This run uses the ASAP7 PDK with modified .lib files. The gates' delay, capacitance and power values were changed, so the results differ from those of the original ASAP7. The other PDK files (.lef, .gds, wire RC) are unchanged.

===== src/rtl/fft_mux_ctrl.sv =====
// fft_mux_ctrl: frame sequencer for the external/feedback mux ahead of the FFT butterflies.
// Optional abort input is compiled in when FFT_MUX_CTRL_ABORT_EN is defined.
module fft_mux_ctrl #(
  parameter int LOAD_BEATS      = 4,
  parameter int STAGES          = 5,
  parameter int BEATS_PER_STAGE = 4,
  parameter int GAP             = 2,
  localparam int LB_MAX   = (LOAD_BEATS > BEATS_PER_STAGE) ? LOAD_BEATS : BEATS_PER_STAGE,
  localparam int LG_MAX   = (LB_MAX > GAP) ? LB_MAX : GAP,
  localparam int BEAT_MAX = (LG_MAX > 2) ? LG_MAX : 2,
  localparam int SW       = $clog2(STAGES + 1),
  localparam int BW       = $clog2(BEAT_MAX)
) (
  input  logic          clk,
  input  logic          rst,
  input  logic          start,
`ifdef FFT_MUX_CTRL_ABORT_EN
  input  logic          abort,
`endif
  input  logic          in_valid,
  input  logic          fb_valid,
  output logic          mux_flag,
  output logic          sel_valid,
  output logic [SW-1:0] stage_idx,
  output logic [BW-1:0] beat_idx,
  output logic          busy,
  output logic          done,
  output logic          protocol_err
);

  typedef enum logic [2:0] {S_IDLE, S_LOAD, S_GAP, S_CALC, S_DONE} state_t;

  localparam logic [BW-1:0] LOAD_LAST = BW'(LOAD_BEATS - 1);
  localparam logic [BW-1:0] CALC_LAST = BW'(BEATS_PER_STAGE - 1);
  localparam logic [BW-1:0] GAP_LAST  = (GAP > 0) ? BW'(GAP - 1) : '0;
  localparam logic [SW-1:0] STG_LAST  = SW'(STAGES - 1);
  localparam state_t        PASS_ENTRY = (GAP == 0) ? S_CALC : S_GAP;

  state_t        state_q, state_d;
  logic [BW-1:0] beat_q, beat_d;
  logic [SW-1:0] stage_q, stage_d;
  logic          mux_q, mux_d;
  logic          err_q, err_d;

  always_ff @(posedge clk) begin
    if (rst) begin
      state_q <= S_IDLE;
      beat_q  <= '0;
      stage_q <= '0;
      mux_q   <= 1'b1;
      err_q   <= 1'b0;
    end else begin
      state_q <= state_d;
      beat_q  <= beat_d;
      stage_q <= stage_d;
      mux_q   <= mux_d;
      err_q   <= err_d;
    end
  end

  always_comb begin
    state_d = state_q;
    beat_d  = beat_q;
    stage_d = stage_q;
    mux_d   = mux_q;
    err_d   = err_q;
    unique case (state_q)
      S_IDLE: begin
        mux_d = 1'b1;
        if (start) begin
          state_d = S_LOAD;
          beat_d  = '0;
          stage_d = '0;
          err_d   = 1'b0;
        end else if (fb_valid) begin
          err_d = 1'b1;
        end
      end
      S_LOAD: begin
        if (fb_valid) err_d = 1'b1;
        if (in_valid) begin
          if (beat_q == LOAD_LAST) begin
            beat_d  = '0;
            stage_d = '0;
            mux_d   = 1'b0;
            state_d = PASS_ENTRY;
          end else begin
            beat_d = beat_q + 1'b1;
          end
        end
      end
      S_GAP: begin
        if (in_valid || fb_valid) err_d = 1'b1;
        // The gap runs on time alone; valids cannot stretch or shorten it.
        if (beat_q == GAP_LAST) begin
          beat_d  = '0;
          state_d = S_CALC;
        end else begin
          beat_d = beat_q + 1'b1;
        end
      end
      S_CALC: begin
        if (in_valid) err_d = 1'b1;
        if (fb_valid) begin
          if (beat_q == CALC_LAST) begin
            beat_d = '0;
            if (stage_q == STG_LAST) begin
              state_d = S_DONE;
              mux_d   = 1'b1;
            end else begin
              stage_d = stage_q + 1'b1;
              state_d = PASS_ENTRY;
            end
          end else begin
            beat_d = beat_q + 1'b1;
          end
        end
      end
      S_DONE: begin
        mux_d   = 1'b1;
        beat_d  = '0;
        stage_d = '0;
        if (start) begin
          state_d = S_LOAD;
          err_d   = 1'b0;
        end else begin
          state_d = S_IDLE;
          if (in_valid || fb_valid) err_d = 1'b1;
        end
      end
      default: state_d = S_IDLE;
    endcase
`ifdef FFT_MUX_CTRL_ABORT_EN
    // Abort outranks start and valids; the error flag survives it.
    if (abort && state_q != S_IDLE) begin
      state_d = S_IDLE;
      beat_d  = '0;
      stage_d = '0;
      mux_d   = 1'b1;
      err_d   = err_q;
    end
`endif
  end

  always_comb begin
    busy      = 1'b0;
    done      = 1'b0;
    sel_valid = 1'b0;
    unique case (state_q)
      S_LOAD: begin
        busy      = 1'b1;
        sel_valid = in_valid;
      end
      S_GAP:  busy = 1'b1;
      S_CALC: begin
        busy      = 1'b1;
        sel_valid = fb_valid;
      end
      S_DONE: done = 1'b1;
      default: ;
    endcase
  end

  assign mux_flag     = mux_q;
  assign stage_idx    = stage_q;
  assign beat_idx     = beat_q;
  assign protocol_err = err_q;

endmodule


===== config.mk =====
export PLATFORM = asap7
export DESIGN_NAME = fft_mux_ctrl
export DESIGN_NICKNAME = d
export VERILOG_FILES = /design/src/rtl/fft_mux_ctrl.sv
export SDC_FILE = /design/constraint.sdc
export NUM_CORES = 1
export LEC_CHECK = 0
export BC_NLDM_LIB_FILES = /design/modified/asap7sc7p5t_AO_RVT_FF_nldm_211120.lib /design/modified/asap7sc7p5t_INVBUF_RVT_FF_nldm_220122.lib /design/modified/asap7sc7p5t_OA_RVT_FF_nldm_211120.lib /design/modified/asap7sc7p5t_SIMPLE_RVT_FF_nldm_211120.lib /design/modified/asap7sc7p5t_SEQ_RVT_FF_nldm_220123.lib
export BUFFER_PORTS_ARGS = -buffer_cell BUFx4_ASAP7_75t_R
export CORE_MARGIN = 1
export CORE_UTILIZATION = 45
export CORNER = BC
export CTS_BUF_LIST = BUFx4_ASAP7_75t_R BUFx8_ASAP7_75t_R
export DETAILED_ROUTE_END_ITERATION = 8
export GPL_TIMING_DRIVEN = 0
export PLACE_DENSITY = 0.79
export SYNTH_ARGS = -nofsm -noshare
export SYNTH_HDL_FRONTEND = slang
export SYNTH_SLANG_ARGS = --single-unit

===== constraint.sdc =====
# times in ps, capacitances in fF
create_clock -name clk -period 588 [get_ports clk]
set_input_delay 0 -clock clk [delete_from_list [all_inputs] [get_ports clk]]
set_output_delay 0 -clock clk [all_outputs]
set_load 1 [all_outputs]

===== asap7_excerpts/config.mk =====
# Excerpt of asap7/config.mk
# A value set with ?= is a default, which the design's own settings replace.
export DONT_USE_CELLS          = *x1p*_ASAP7* *xp*_ASAP7*
export DONT_USE_CELLS          += SDF* ICG*
export PLACE_DENSITY ?= 0.60
export MIN_ROUTING_LAYER       ?= M2
export MIN_CLK_ROUTING_LAYER   ?= M4
export MAX_ROUTING_LAYER       ?= M7

===== asap7_excerpts/tech.lef =====
# Excerpt of asap7/lef/asap7_tech_1x_201209.lef
LAYER M2
  TYPE ROUTING ;
  DIRECTION HORIZONTAL ;
  WIDTH 0.018 ;
  PITCH 0.045 0.036 ;
END M2
LAYER M3
  TYPE ROUTING ;
  DIRECTION VERTICAL ;
  PITCH 0.036 ;
  WIDTH 0.018 ;
END M3
LAYER M4
  TYPE ROUTING ;
  DIRECTION HORIZONTAL ;
  PITCH 0.048 ;
  WIDTH 0.024 ;
END M4
LAYER M5
  TYPE ROUTING ;
  DIRECTION VERTICAL ;
  PITCH 0.048 ;
  WIDTH 0.024 ;
END M5
LAYER M6
  TYPE ROUTING ;
  DIRECTION HORIZONTAL ;
  PITCH 0.064 ;
  WIDTH 0.032 ;
END M6
LAYER M7
  TYPE ROUTING ;
  DIRECTION VERTICAL ;
  PITCH 0.064 ;
  WIDTH 0.032 ;
  TYPE ROUTING ;
  DIRECTION VERTICAL ;
END M7
# Excerpt of asap7/lef/asap7sc7p5t_28_R_1x_220121a.lef
SITE asap7sc7p5t
  CLASS CORE ;
  SIZE 0.054 BY 0.270 ;
END asap7sc7p5t

===== asap7_excerpts/setRC.tcl =====
# Excerpt of asap7/setRC.tcl
# Resistance in kohm and capacitance in fF, per um of wire. Final timing uses extracted values instead.
set_layer_rc -layer M2 -resistance 4.62311E-02 -capacitance 1.84542E-01
set_layer_rc -layer M3 -resistance 3.63251E-02 -capacitance 1.53955E-01
set_layer_rc -layer M4 -resistance 2.03083E-02 -capacitance 1.89434E-01
set_layer_rc -layer M5 -resistance 1.93005E-02 -capacitance 1.71593E-01
set_layer_rc -layer M6 -resistance 1.18619E-02 -capacitance 1.76146E-01
set_layer_rc -layer M7 -resistance 1.25311E-02 -capacitance 1.47030E-01
set_wire_rc -signal -resistance 3.23151E-02 -capacitance 1.73323E-01
set_wire_rc -clock -resistance 5.13971E-02 -capacitance 1.44549E-01

===== asap7_excerpts/modified/cells.lib =====
/* modified .lib: these are not the original PDK's values */
/* An excerpt, not the whole library; the values are the modified ones that the flow read. Cells:
   for some kinds of gate, the type with the most instances after synthesis of run 1. Some cells of
   the worst setup path after layout of run 1 are included. Delay tables are given for some arcs of
   that path, cut to the rows and columns near its slews and loads. Of an arc's conditions, only
   those that set its delay on the path are kept. The other tables are samples, cut to their first
   index points. All files have the units and conditions of the first. Everything else is left out.
   */
/* /design/modified/asap7sc7p5t_AO_RVT_FF_nldm_211120.lib (modified) */
library (asap7sc7p5t_AO_RVT_FF_nldm_211120) {
  delay_model : table_lookup;
  capacitive_load_unit (1,ff);
  leakage_power_unit : "1pW";
  time_unit : "1ps";
  voltage_unit : "1V";
  nom_voltage : 0.77;
  lu_table_template (delay_template_7x7_x1) {
    variable_1 : input_net_transition;
    variable_2 : total_output_net_capacitance;
  }
  cell (AO221x1_ASAP7_75t_R) {
    area : 0.1458;
    leakage_power () {
      value : 123.438;
    }
    pin (Y) {
      direction : output;
      function : "(A1 * A2) + (B1 * B2) + (C)";
      max_capacitance : 46.08;
    }
    pin (A1) {
      direction : input;
      capacitance : 0.356591;
    }
    pin (A2) {
      direction : input;
      capacitance : 0.333344;
    }
    pin (B1) {
      direction : input;
      capacitance : 0.387896;
    }
    pin (B2) {
      direction : input;
      capacitance : 0.365558;
    }
    pin (C) {
      direction : input;
      capacitance : 0.3634;
    }
  }
  cell (AO32x1_ASAP7_75t_R) {
    area : 0.11664;
    pin (Y) {
      direction : output;
      function : "(A1 * A2 * A3) + (B1 * B2)";
      max_capacitance : 46.08;
      timing () {
        related_pin : "B1";
        timing_sense : positive_unate;
        timing_type : combinational;
        when : "(A1 * A2 * !A3 * B2)";
        cell_rise (delay_template_7x7_x1) {
          index_1 ("10, 20, 40");
          index_2 ("0.72, 1.44, 2.88");
          values ( \
            "23.8202, 27.4268, 33.4662", \
            "27.2891, 30.8892, 36.9239", \
            "32.6137, 36.2989, 42.4937" \
          );
        }
      }
    }
    pin (A1) {
      direction : input;
      capacitance : 0.378034;
    }
    pin (A2) {
      direction : input;
      capacitance : 0.319421;
    }
    pin (A3) {
      direction : input;
      capacitance : 0.351865;
    }
    pin (B1) {
      direction : input;
      capacitance : 0.330418;
    }
    pin (B2) {
      direction : input;
      capacitance : 0.301301;
    }
  }
}
/* /design/modified/asap7sc7p5t_INVBUF_RVT_FF_nldm_220122.lib (modified) */
library (asap7sc7p5t_INVBUF_RVT_FF_nldm_211120) {
  lu_table_template (delay_template_7x7_x1) {
    variable_1 : input_net_transition;
    variable_2 : total_output_net_capacitance;
  }
  cell (BUFx3_ASAP7_75t_R) {
    area : 0.08748;
    leakage_power () {
      value : 212.658;
    }
    pin (Y) {
      direction : output;
      function : "A";
      max_capacitance : 92.16;
      timing () {
        related_pin : "A";
        timing_sense : positive_unate;
        timing_type : combinational;
        cell_rise (delay_template_7x7_x1) {
          index_1 ("10, 20, 40");
          index_2 ("1.44, 2.88, 5.76, 11.52");
          values ( \
            "17.3287, 19.5064, 23.317, 30.3224", \
            "20.8897, 23.0934, 26.9206, 33.8692", \
            "25.604, 27.8896, 31.7599, 38.8303" \
          );
        }
      }
    }
    pin (A) {
      direction : input;
      capacitance : 0.603356;
    }
  }
  cell (INVx1_ASAP7_75t_R) {
    area : 0.04374;
    leakage_power () {
      value : 68.8202;
    }
    pin (Y) {
      direction : output;
      function : "!A";
      max_capacitance : 46.08;
      timing () {
        related_pin : "A";
        timing_sense : negative_unate;
        timing_type : combinational;
        cell_rise (delay_template_7x7_x1) {
          index_1 ("5, 10, 20");
          index_2 ("0.72, 1.44");
          values ( \
            "6.12619, 8.45559", \
            "7.86955, 10.4392", \
            "10.3367, 13.75" \
          );
        }
      }
    }
    pin (A) {
      direction : input;
      capacitance : 0.594833;
    }
  }
}
/* /design/modified/asap7sc7p5t_OA_RVT_FF_nldm_211120.lib (modified) */
library (asap7sc7p5t_OA_RVT_FF_nldm_211120) {
  lu_table_template (delay_template_7x7_x1) {
    variable_1 : input_net_transition;
    variable_2 : total_output_net_capacitance;
  }
  power_lut_template (power_template_7x7_x1) {
    variable_1 : input_transition_time;
    variable_2 : total_output_net_capacitance;
  }
  cell (OA21x2_ASAP7_75t_R) {
    area : 0.10206;
    leakage_power () {
      value : 264.016;
    }
    pin (Y) {
      direction : output;
      function : "(A1 * B) + (A2 * B)";
      max_capacitance : 92.16;
      timing () {
        related_pin : "A1";
        timing_sense : positive_unate;
        timing_type : combinational;
        cell_rise (delay_template_7x7_x1) {
          index_1 ("5, 10, 20");
          index_2 ("1.44, 2.88");
          values ( \
            "17.2003, 19.9833", \
            "18.8075, 21.5912", \
            "21.8889, 24.6439" \
          );
        }
      }
      internal_power () {
        related_pin : "B";
        when : "(!A1 * A2)";
        rise_power (power_template_7x7_x1) {
          index_1 ("5, 10");
          index_2 ("1.44, 2.88, 5.76");
          values ( \
            "0.234366, 0.245212, 0.257298", \
            "0.227998, 0.238124, 0.250852" \
          );
        }
      }
    }
    pin (A1) {
      direction : input;
      capacitance : 0.445217;
    }
    pin (A2) {
      direction : input;
      capacitance : 0.466913;
    }
    pin (B) {
      direction : input;
      capacitance : 0.458151;
    }
  }
}
/* /design/modified/asap7sc7p5t_SIMPLE_RVT_FF_nldm_211120.lib (modified) */
library (asap7sc7p5t_SIMPLE_RVT_FF_nldm_250407) {
  lu_table_template (delay_template_7x7) {
    variable_1 : input_net_transition;
    variable_2 : total_output_net_capacitance;
  }
  power_lut_template (power_template_7x7) {
    variable_1 : input_transition_time;
    variable_2 : total_output_net_capacitance;
  }
  cell (AND2x2_ASAP7_75t_R) {
    area : 0.08748;
    cell_leakage_power : 162.673;
    leakage_power () {
      value : 162.673;
    }
    pin (Y) {
      direction : output;
      function : "(A * B)";
      max_capacitance : 92.16;
      timing () {
        related_pin : "B";
        timing_sense : positive_unate;
        timing_type : combinational;
        cell_rise (delay_template_7x7) {
          index_1 ("20, 40, 80");
          index_2 ("1.44, 2.88");
          values ( \
            "28.5712, 32.395", \
            "33.966, 37.867", \
            "40.9841, 44.9566" \
          );
        }
      }
      internal_power () {
        related_pin : "B";
        rise_power (power_template_7x7) {
          index_1 ("5, 10");
          index_2 ("1.44, 2.88, 5.76");
          values ( \
            "0.941283, 0.972716, 1.00297", \
            "0.927049, 0.954525, 0.98784" \
          );
        }
      }
    }
    pin (A) {
      direction : input;
      capacitance : 0.520285;
    }
    pin (B) {
      direction : input;
      capacitance : 0.53085;
    }
  }
  cell (AND3x1_ASAP7_75t_R) {
    area : 0.08748;
    pin (Y) {
      direction : output;
      function : "(A * B * C)";
      max_capacitance : 46.08;
      timing () {
        related_pin : "A";
        timing_sense : positive_unate;
        timing_type : combinational;
        cell_rise (delay_template_7x7) {
          index_1 ("10, 20, 40, 80");
          index_2 ("2.88, 5.76, 11.52");
          values ( \
            "37.2512, 49.5012, 72.8517", \
            "41.1703, 53.4132, 76.7867", \
            "46.6082, 59.099, 82.57", \
            "53.9727, 66.4248, 90.1303" \
          );
        }
      }
      timing () {
        related_pin : "C";
        timing_sense : positive_unate;
        timing_type : combinational;
        cell_rise (delay_template_7x7) {
          index_1 ("20, 40, 80");
          index_2 ("0.72, 1.44");
          values ( \
            "29.074, 33.0657", \
            "31.7164, 35.8197", \
            "35.8089, 40.0193" \
          );
        }
      }
    }
    pin (A) {
      direction : input;
      capacitance : 0.601056;
    }
    pin (B) {
      direction : input;
      capacitance : 0.563451;
    }
    pin (C) {
      direction : input;
      capacitance : 0.593784;
    }
  }
  cell (NAND2x1_ASAP7_75t_R) {
    area : 0.08748;
    cell_leakage_power : 124.139;
    leakage_power () {
      value : 124.139;
    }
    pin (Y) {
      direction : output;
      function : "(!A) + (!B)";
      max_capacitance : 46.08;
      timing () {
        related_pin : "A";
        timing_sense : negative_unate;
        timing_type : combinational;
        cell_rise (delay_template_7x7) {
          index_1 ("5, 10, 20");
          index_2 ("0.72, 1.44");
          values ( \
            "9.84877, 12.3916", \
            "11.9304, 14.4884", \
            "15.6138, 18.6574" \
          );
        }
      }
    }
    pin (A) {
      direction : input;
      capacitance : 0.809235;
    }
    pin (B) {
      direction : input;
      capacitance : 0.810412;
    }
  }
  cell (NOR2x1_ASAP7_75t_R) {
    area : 0.08748;
    cell_leakage_power : 111.012;
    leakage_power () {
      value : 111.012;
    }
    pin (Y) {
      direction : output;
      function : "(!A * !B)";
      max_capacitance : 46.08;
      timing () {
        related_pin : "A";
        timing_sense : negative_unate;
        timing_type : combinational;
        cell_rise (delay_template_7x7) {
          index_1 ("5, 10, 20");
          index_2 ("0.72, 1.44");
          values ( \
            "9.81613, 12.5491", \
            "11.5793, 14.3995", \
            "13.8509, 17.2133" \
          );
        }
      }
    }
    pin (A) {
      direction : input;
      capacitance : 0.936918;
    }
    pin (B) {
      direction : input;
      capacitance : 0.949603;
    }
  }
  cell (OR3x1_ASAP7_75t_R) {
    area : 0.08748;
    cell_leakage_power : 196.578;
    leakage_power () {
      value : 196.578;
    }
    pin (Y) {
      direction : output;
      function : "(A) + (B) + (C)";
      max_capacitance : 46.08;
      timing () {
        related_pin : "A";
        timing_sense : positive_unate;
        timing_type : combinational;
        cell_rise (delay_template_7x7) {
          index_1 ("5, 10");
          index_2 ("0.72, 1.44");
          values ( \
            "15.6773, 18.9438", \
            "17.8858, 21.1564" \
          );
        }
      }
    }
    pin (A) {
      direction : input;
      capacitance : 0.529493;
    }
    pin (B) {
      direction : input;
      capacitance : 0.496681;
    }
    pin (C) {
      direction : input;
      capacitance : 0.523477;
    }
  }
  cell (XOR2x2_ASAP7_75t_R) {
    area : 0.16038;
    cell_leakage_power : 276.01;
    leakage_power () {
      value : 276.01;
    }
    pin (Y) {
      direction : output;
      function : "(A * !B) + (!A * B)";
      max_capacitance : 92.16;
      timing () {
        related_pin : "A";
        timing_sense : non_unate;
        timing_type : combinational;
        cell_rise (delay_template_7x7) {
          index_1 ("5, 10, 20");
          index_2 ("1.44, 2.88, 5.76");
          values ( \
            "21.1238, 23.4879, 27.5124", \
            "22.4656, 24.8335, 28.8571", \
            "24.7992, 27.1691, 31.1953" \
          );
        }
      }
    }
    pin (A) {
      direction : input;
      capacitance : 0.677162;
    }
    pin (B) {
      direction : input;
      capacitance : 0.735583;
    }
  }
}
/* /design/modified/asap7sc7p5t_SEQ_RVT_FF_nldm_220123.lib (modified) */
library (asap7sc7p5t_SEQ_RVT_FF_nldm_220123) {
  lu_table_template (delay_template_7x7) {
    variable_1 : input_net_transition;
    variable_2 : total_output_net_capacitance;
  }
  power_lut_template (passive_power_template_7x1) {
    variable_1 : input_transition_time;
  }
  cell (DFFHQNx1_ASAP7_75t_R) {
    area : 0.2916;
    leakage_power () {
      value : 233.582;
    }
    pin (QN) {
      direction : output;
      function : "IQN";
      max_capacitance : 46.08;
      timing () {
        related_pin : "CLK";
        timing_sense : non_unate;
        timing_type : rising_edge;
        cell_rise (delay_template_7x7) {
          index_1 ("10, 20");
          index_2 ("0.72, 1.44, 2.88");
          values ( \
            "36.0344, 39.3917, 44.9536", \
            "38.6495, 42.0495, 47.6041" \
          );
        }
      }
    }
    pin (CLK) {
      direction : input;
      capacitance : 0.50635;
      internal_power () {
        when : "(!D * !QN)";
        fall_power (passive_power_template_7x1) {
          index_1 ("5, 10, 20");
          values ( \
            "1.26279, 1.2526, 1.24353" \
          );
        }
      }
    }
    pin (D) {
      direction : input;
      capacitance : 0.602709;
    }
    ff (IQN,IQNN) {
      clocked_on : "CLK";
      next_state : "!D";
    }
  }
}

(results with the modified .lib)
Yosys cells after proc, flatten, opt, wreduce, memory -nomap -nowiden
Cells that the tools add are included.

word-level totals
  bits in registers = 10
  bits of input ports = 5
  output and inout bits = 10
  logic and storage cells = 72

operators by class
  $add $sub $neg = 2
  equality and inequality tests = 16
  mux-type cells = 37
  reduce and logical (&&, ||, !) cells = 12

operator list
  kind                   number
  $mux W3                13
  $ne A2 B2 Y1 const B   9
  $pmux W3 S5            1
  $mux W1                13
  $pmux W3 S4            1
  $reduce_and A6 Y1      2
  $mux W2                5
  $pmux W2 S5            1
  $reduce_and A7 Y1      1
  $eq A3 B2 Y1 const B   2
  $eq A3 B3 Y1 const B   2
  $pmux W1 S5            1
  $reduce_bool A5 Y1     1
  $reduce_and A4 Y1      1
  $reduce_bool A4 Y1     1
  $add A3 B1 Y3 const B  1
  $eq A3 B1 Y1 const B   1
  $logic_not A3 Y1       1
  $pmux W1 S3            1
  $reduce_bool A3 Y1     1
  $reduce_or A3 Y1       1
  $add A2 B1 Y2 const B  1
  $eq A2 B1 Y1 const B   1
  $eq A2 B2 Y1 const B   1
  4 further kinds        4

Longest topological paths before layout
Gate-level depths: netlist of run 1.

  word-level depth = 5
  mapped depth = 7

Least setup slack after synthesis of run 1
Ideal clock, no wire load.

  kind = reg-to-reg
  start = register state_q[0]
  end = register stage_q[1] (netlist: stage_idx[1])
  arrival = 204.6 ps
  required time = 572.7 ps
  path slack = 368.1 ps
  cell stages (with the launch flop) = 8
  buffers on the path = 2
  clock period less this slack = 219.9 ps
  cells stage by stage = DFFHQNx1 -> BUFx6f -> AND2x2 -> AO31x2 -> AND3x1 -> AND2x2 -> AO32x1 -> BUFx3

between the ends
  longest elaborated chain between the ends = 3

ends and longest elaborated chain
  what                                                                 RTL line  source
  start: declaration                                                   39        state_t state_q, state_d;
  start signal: assignment                                             53        state_q <= state_d;
  $eq A3 B3 Y1 (tied with other cells)                                 67        unique case (state_q)
  $reduce_bool A4 Y1 (no source line) or $ne A2 B2 Y1 (tied branches)  --
  $reduce_and A7 Y1 (no source line)                                   --
  end signal: assignment                                               55        stage_q <= stage_d;
  end: declaration                                                     41        logic [SW-1:0] stage_q, stage_d;

Several ways; a longest one is shown, not always the timed one.
A chain may end at the register's enable or synchronous reset.

Worst setup path in the final report of run 1
  start = register state_q[2]
  end = register stage_q[1] (netlist: stage_idx[1])

The elaborated chain is that of the path after synthesis.

The excerpt's cells in the synthesized netlist of run 1
cells by type
  cell type         number  area (µm²)
  INVx1             13      0.569
  DFFHQNx1          10      2.916
  OA21x2            9       0.919
  AND2x2            8       0.700
  AND3x1            6       0.525
  BUFx3             5       0.437
  OR3x1             5       0.437
  NOR2x1            3       0.262
  AO221x1           2       0.292
  AO32x1            2       0.233
  NAND2x1           2       0.175
  XOR2x2            1       0.160
  other types (17)  29      3.455
  total             95      11.081

Cell delays on the worst setup path of the routed design of run 1
Loads are pin plus wire capacitance. Wire resistance can move a delay away from a plain table lookup.

start of the path
  kind = reg-to-reg
  clock arrival at the launching flip-flop = 47.0 ps

arc by arc
  cell type  pins     edges       wire delay to the input (ps)  input slew (ps)  fanout  load (fF)  arc delay (ps)  arrival at the output (ps)
  DFFHQNx1   CLK->QN  rise->rise  0.0                           14.3             2       1.63       41.2            88.1
  BUFx3      A->Y     rise->rise  0.2                           18.9             10      6.16       26.8            115.1
  AND3x1     A->Y     rise->rise  0.6                           21.1             6       4.15       46.5            162.3
  AND3x1     C->Y     rise->rise  0.7                           46.0             2       1.38       36.1            199.1
  AND2x2     B->Y     rise->rise  0.1                           20.7             2       0.83       27.1            226.3
  AO32x1     B1->Y    rise->rise  0.1                           10.7             1       0.87       24.8            251.2
  BUFx3      A->Y     rise->rise  0.1                           13.8             1       0.64       17.5            268.7

end of the path
  arrival = 268.8 ps
  required time = 628.1 ps
  path slack = 359.3 ps

(results with the modified .lib)
==> results.py, run 1 <==
metrics = {
    "status": {
        "status": "finished clean",
    },
    "synthesis": {
        "syn_inst": 95,
        "yosys_warnings": 1,
        "yosys_register_bits": 10,
        "yosysTopAreaCell": "DFFHQNx1",
        "syn_area_per_cell_um2": 0.117,
        "ys_types": 29,
        "syn_area_um2": 11.1,
        "synth_nets": 100,
        "synthTopCellsByArea": "DFFHQNx1, OA21x2, AND2x2",
        "netlist.area_leader.share_pct": 26.3,
        "ys_seq_area_share_pct": 26.3,
    },
    "place": {
        "dpl.cell_count": 145,
        "dp_slack_ps": 359,
        "port_buffers": 14,
        "dp_hpwl_um": 154,
        "gp_congestion": 0.484,
    },
    "pwr": {
        "p_comb_share_pct": 57.1,
        "peakVddDrop_mv": 4.21,
        "p_seq_share_pct": 31.8,
        "leakagePower_nw": 17.2,
        "power.density_nw_per_um2": 14500,
        "intPower_mw": 0.152,
        "p_sw_share_pct": 24.3,
        "p_clk_share_pct": 11.1,
        "finalPower_mw": 0.201,
        "power.switching_mw": 0.0490,
    },
    "layout": {
        "area_growth_pct": 25.8,
        "diodes": 0,
        "mostFrequentLayoutCells": "BUFx4, INVx1, DFFHQNx1",
        "mostFrequentLayoutCell": "BUFx4",
        "fin_cells": 149,
        "layout.nets": 120,
        "drive_gt1_share_pct": 51.3,
    },
    "global_route": {
        "grt_pass1_wl_um": 357,
        "grt.total_usage_pct": 5.54,
        "overflow": 0,
        "grt_pass1_vias": 876,
        "grt_max_degree": 11,
    },
    "floorplan": {
        "core-area_um2": 23.9,
        "io_pins": 15,
        "dieArea_um2": 48.5,
        "initial_core_util_pct": 46.4,
        "die_x_um": 6.96,
        "die_y_um": 6.96,
        "rows": 18,
    },
    "route": {
        "wl_per_cell_um": 1.35,
        "drt_iter0_drc": 31,
        "viasPerCell": 6.10,
        "drt-pass1-iter-count": 2,
        "ant_nets": 0,
        "drc": 0,
        "vias": 909,
        "drt-m2-wl_um": 75,
        "wl_m3_um": 97,
        "drt-total-wl_um": 201,
        "m4WireLength_um": 19,
    },
    "setup_path": {
        "path_cells": "BUFx3 -> AND3x1 -> AND3x1 -> AND2x2 -> AO32x1 -> BUFx3",
        "cp.required_ps": 628,
        "worstSetupEndpointType": "register",
        "path_buf_inv": 2,
        "critical_path.max_fanout": 10,
        "cpLargestDelayFamily": "simple AND/OR/NAND/NOR gates",
        "critPathArrivalTime_ps": 269,
        "slowest_stage": "AND3x1",
        "ff2ff_path_depth": 6,
        "worst_path_largest_cell_delay_ps": 47,
        "reg2reg_from": "state_q[2]$_SDFFE_PP0P_",
        "rr_endpoint": "stage_idx[1]$_SDFFE_PP0P_",
        "r2r_setup_slack_ps": 359,
        "path_class": "reg -> reg",
        "start_kind": "register",
    },
    "min_path": {
        "hold_class": "in -> reg",
        "min_path_cells": 3,
        "min_to": "protocol_err$_SDFFE_PP0P_",
        "worst_hold_startpoint": "fb_valid",
    },
    "clock_network": {
        "clockBufferDepth": 2,
        "cts_tree": "built",
        "cts_root_buf": "BUFx4",
        "cts_setup_buffers": 0,
        "cts.reportedPaths.clkPinSlew_ps": 14,
        "clock_sinks": 10,
        "htree_levels": 1,
        "clk_latency_ps": 47,
        "cts_inserted_buffers": 3,
    },
    "job": {
        "cap_viol_max_count": 0,
    },
    "timing": {
        "fin_crit_ps": 229,
        "setup_ws_ps": 359,
        "finalSetupViolCount": 0,
        "period_share_pct": 38.9,
        "final_hold_viol_count": 0,
        "holdWs_ps": 2.74,
        "setup_tns_ps": 0,
        "worst_pin_slew_ps": 46.0,
        "skew_ps": 1.45,
        "timing.fmax_ghz": 4.37,
        "slew_viol_final": 0,
        "rsz0062_at_grt": "no",
        "max_slew_margin_pct": 85.6,
    },
}
==> cells by family after synthesis <==
kind of cell    Yosys count  synth area share, %
simple gates             30                 25.0
compound gates           29                 31.8
buf+inv                  25                 15.4
flops                    10                 26.3
xor+xnor                  1                 1.45
==> sequential cells by signal (all words and copies together) (netlist names) <==
register,count
beat_idx,2
mux_flag,1
protocol_err,1
stage_idx,3
state_q,3
==> metal layers <==
layer	vias up	share of wire, %	global-route usage [%]
M7	-	0	0
M6	0	0	0
M5	0	4.0	2.61
M4	16	9.5	2.04
M3	60	48	10.3
M2	468	37	12.3
M1	365	-	-
==> cell usage after synthesis <==
library cell and number:
OA21x2 9, INVx2 2, INVx1 13, AO32x1 2
BUFx6f 3, OR4x1 2, AO221x1 2, AO211x2 1
AOI21x1 2, AND2x4 1, NOR2x1 3, AO22x1 2
INVx3 1, AO21x2 1, XOR2x2 1, OA22x2 1
AND5x1 1, NAND2x1 2, BUFx2 1, OAI21x1 1
OR3x1 5, DFFHQNx1 10, AO21x1 2, AND2x2 8
BUFx3 5, AND4x1 2, AO31x2 1, OA211x2 5
AND3x1 6
==> worst max-delay path by stage <==
stage                                 start                        end  slack [ps]  cells past startpoint
CTS                 state_q[0]$_SDFFE_PP0P_  stage_idx[1]$_SDFFE_PP0P_         362                      7
finish              state_q[2]$_SDFFE_PP0P_  stage_idx[1]$_SDFFE_PP0P_         359                      6
floorplan           state_q[0]$_SDFFE_PP0P_  stage_idx[1]$_SDFFE_PP0P_         368                      7
global placement    state_q[1]$_SDFFE_PP0P_  stage_idx[1]$_SDFFE_PP0P_         358                      7
detailed placement  state_q[0]$_SDFFE_PP0P_  stage_idx[1]$_SDFFE_PP0P_         359                      7
global route        state_q[1]$_SDFFE_PP0P_  stage_idx[1]$_SDFFE_PP0P_         353                      7
==> final cells by class <==
cell class	instances	area, µm²
repair buffers	15	1.50
clock buffers	3	0.306
well taps	36	1.05
multi-input cells	60	6.46
flip-flops and latches	10	2.92
plain buffers	9	0.948
fillers	137	9.94
inverters	16	0.758
==> worst reg2reg max path: stages, from the launching register on <==
cell and delay, ps:
DFFHQNx1 41, BUFx3 27, AND3x1 47, AND3x1 37, AND2x2 27, AO32x1 25
BUFx3 18
==> power groups by stage <==
stage	sequential (mW)	clock (mW)	combinational, mW
2_1_floorplan	0.0652	0	0.0969
3_5_place_dp	0.0656	0	0.114
6_report	0.0640	0.0224	0.115
4_1_cts	0.0640	0.0223	0.115
3_3_place_gp	0.0656	0	0.114
5_1_grt	0.0644	0.0233	0.119
==> what timing repair did <==
item,in CTS,in global routing
hold buffers,1,0
gates resized for setup,0,0
endpoints found under the hold margin,1,0
==> stage by stage <==
stage,util [%],instance area (µm²)
after floorplan,-,11.1
after global placement,56.8,13.6
after detailed placement,56.8,13.6
after CTS,58.4,13.9
after global routing,58.4,13.9
final,58.4,13.9
Power figures use the tool's default switching activity.
==> run 2: changes to the inputs <==
PLACE_DENSITY = 0.81   (was 0.79)
clock period = 200 ps   (was 588 ps; I/O delays follow)
(results with the modified .lib)
==> run 2 against run 1 <==
Against the previous run:
- the run now ends with setup timing unresolved
- sequential power grew to 3.0 times the previous value
- flip-flop and latch count is the same
- critical path depth is the same
- worst setup slack lost 370 ps
- clock-buffer cell count is the same
- combinational power grew to 3.6 times the previous value
- die area is the same
==> results.py, run 2 (synthesized netlist as in run 1, its figures left out) <==
metrics = {
    "status": {
        "status": "finished with violations",
        "failed_checks": "setup timing",
    },
    "global_route": {
        "grt_max_degree": 11,
        "overflow": 0,
        "grt_pass1_wl_um": 373,
        "grt_pass1_vias": 887,
        "grt.total_usage_pct": 5.96,
    },
    "clock_network": {
        "cts_root_buf": "BUFx4",
        "clk_latency_ps": 47,
        "clockBufferDepth": 2,
        "cts_tree": "built",
        "cts_inserted_buffers": 3,
        "clock_sinks": 10,
        "cts.reportedPaths.clkPinSlew_ps": 14,
        "htree_levels": 1,
    },
    "route": {
        "drt_iter0_drc": 12,
        "wl_per_cell_um": 1.47,
        "drc": 0,
        "drt-pass1-iter-count": 2,
        "ant_nets": 0,
        "drt-total-wl_um": 227,
        "viasPerCell": 6.12,
        "vias": 942,
    },
    "place": {
        "gp_congestion": 0.508,
        "place_area_um2": 13.6,
        "port_buffers": 14,
        "dpl.cell_count": 145,
        "dp_slack_ps": -22.9,
        "dp_hpwl_um": 156,
    },
    "setup_path": {
        "path_class": "reg -> out",
        "reg2reg_from": "state_q[0]$_SDFFE_PP0P_",
        "critPathArrivalTime_ps": 209,
        "startpoint": "state_q[1]$_SDFFE_PP0P_",
        "worstSetupEndpointType": "primary output",
        "start_kind": "register",
        "cp.required_ps": 200,
        "critical_path.max_fanout": 8,
    },
    "timing": {
        "finalSetupViolCount": 5,
        "rsz0062_at_grt": "yes",
        "setup_tns_ps": -28.6,
        "slew_viol_final": 0,
        "skew_ps": 1.28,
        "worst_pin_slew_ps": 36.1,
        "period_share_pct": 104,
        "fin_crit_ps": 209,
        "setup_ws_ps": -8.72,
        "timing.fmax_ghz": 4.79,
        "final_hold_viol_count": 0,
        "holdWs_ps": 2.34,
        "max_slew_margin_pct": 88.7,
    },
    "job": {
        "cap_viol_max_count": 0,
    },
    "pwr": {
        "finalPower_mw": 0.672,
        "peakVddDrop_mv": 16.0,
        "leakagePower_nw": 18.5,
        "power.density_nw_per_um2": 45600,
    },
    "layout": {
        "fill_cells": 133,
        "drive_gt1_share_pct": 55.9,
        "design_area_um2": 14.7,
        "multi_input_area_um2": 6.81,
        "utilization_pct": 61.7,
        "fin_cells": 154,
        "area_growth_pct": 32.9,
        "mostFrequentLayoutCells": "BUFx4, INVx1, BUFx3, DFFHQNx1, OA21x2",
        "diodes": 0,
        "layout.nets": 125,
        "mostFrequentLayoutCell": "BUFx4",
        "register_area_um2": 2.92,
    },
    "floorplan": {
        "die_x_um": 6.96,
        "die_y_um": 6.96,
        "core-area_um2": 23.9,
        "rows": 18,
        "dieArea_um2": 48.5,
        "initial_core_util_pct": 46.4,
        "io_pins": 15,
    },
    "min_path": {
        "hold_class": "in -> reg",
        "worst_hold_startpoint": "rst",
    },
}
-- run 2: power by group --
part / total, mW / switching [mW] / internal, mW / leakage [nW]
sequential: 0.190 / 0.0133 / 0.177 / 2.48
combinational: 0.416 / 0.124 / 0.292 / 15.7
clock: 0.0656 / 0.0242 / 0.0414 / 0.372
total: 0.672 / 0.162 / 0.510 / 18.5
-- run 2: worst max-delay path, cell delays in order, from the launching register on --
cell and delay [ps]:
DFFHQNx1 38, BUFx6f 23, AND2x4 25, AOI21x1 18, INVx1 13, AND2x2 26, BUFx6f 16
-- run 2: repair_timing --
item / in CTS / in global routing
setup buffers: 7 / 2
endpoints found under the setup margin: 7 / 10
gates resized for setup: 7 / 1
gates cloned: 1 / 0
hold endpoints to repair: 1 / 0
hold buffers: 1 / 0
pin swaps: 12 / 7
-- run 2: final timing paths --
check	endpoint	depth (start not counted)	slack (ps)
max	sel_valid	6	-9
min	stage_idx[2]$_SDFFE_PP0P_	4	2
max reg2reg	stage_idx[1]$_SDFFE_PP0P_	6	-8
min reg2reg	mux_flag$_SDFFE_PP1P_	2	48
-- run 2: routing by layer --
layer	wire length (µm)	share of wire (%)	global-route usage [%]	vias to the layer above
M1	-	-	-	375
M2	84	37	12.3	484
M3	107	47	11.7	70
M4	23	10	2.64	13
M5	11	4.8	2.61	0
M6	0	0	0	0
M7	0	0	0	-
-- run 2: area by class of cell --
cell class / count / share of cell area (%)
buffer: 4 / 3.07
clock buffer: 3 / 2.08
multi-input combinational: 60 / 46.2
sequential: 10 / 19.8
timing repair buffer: 25 / 16.4
inverter: 16 / 5.25
tap: 36 / 7.13
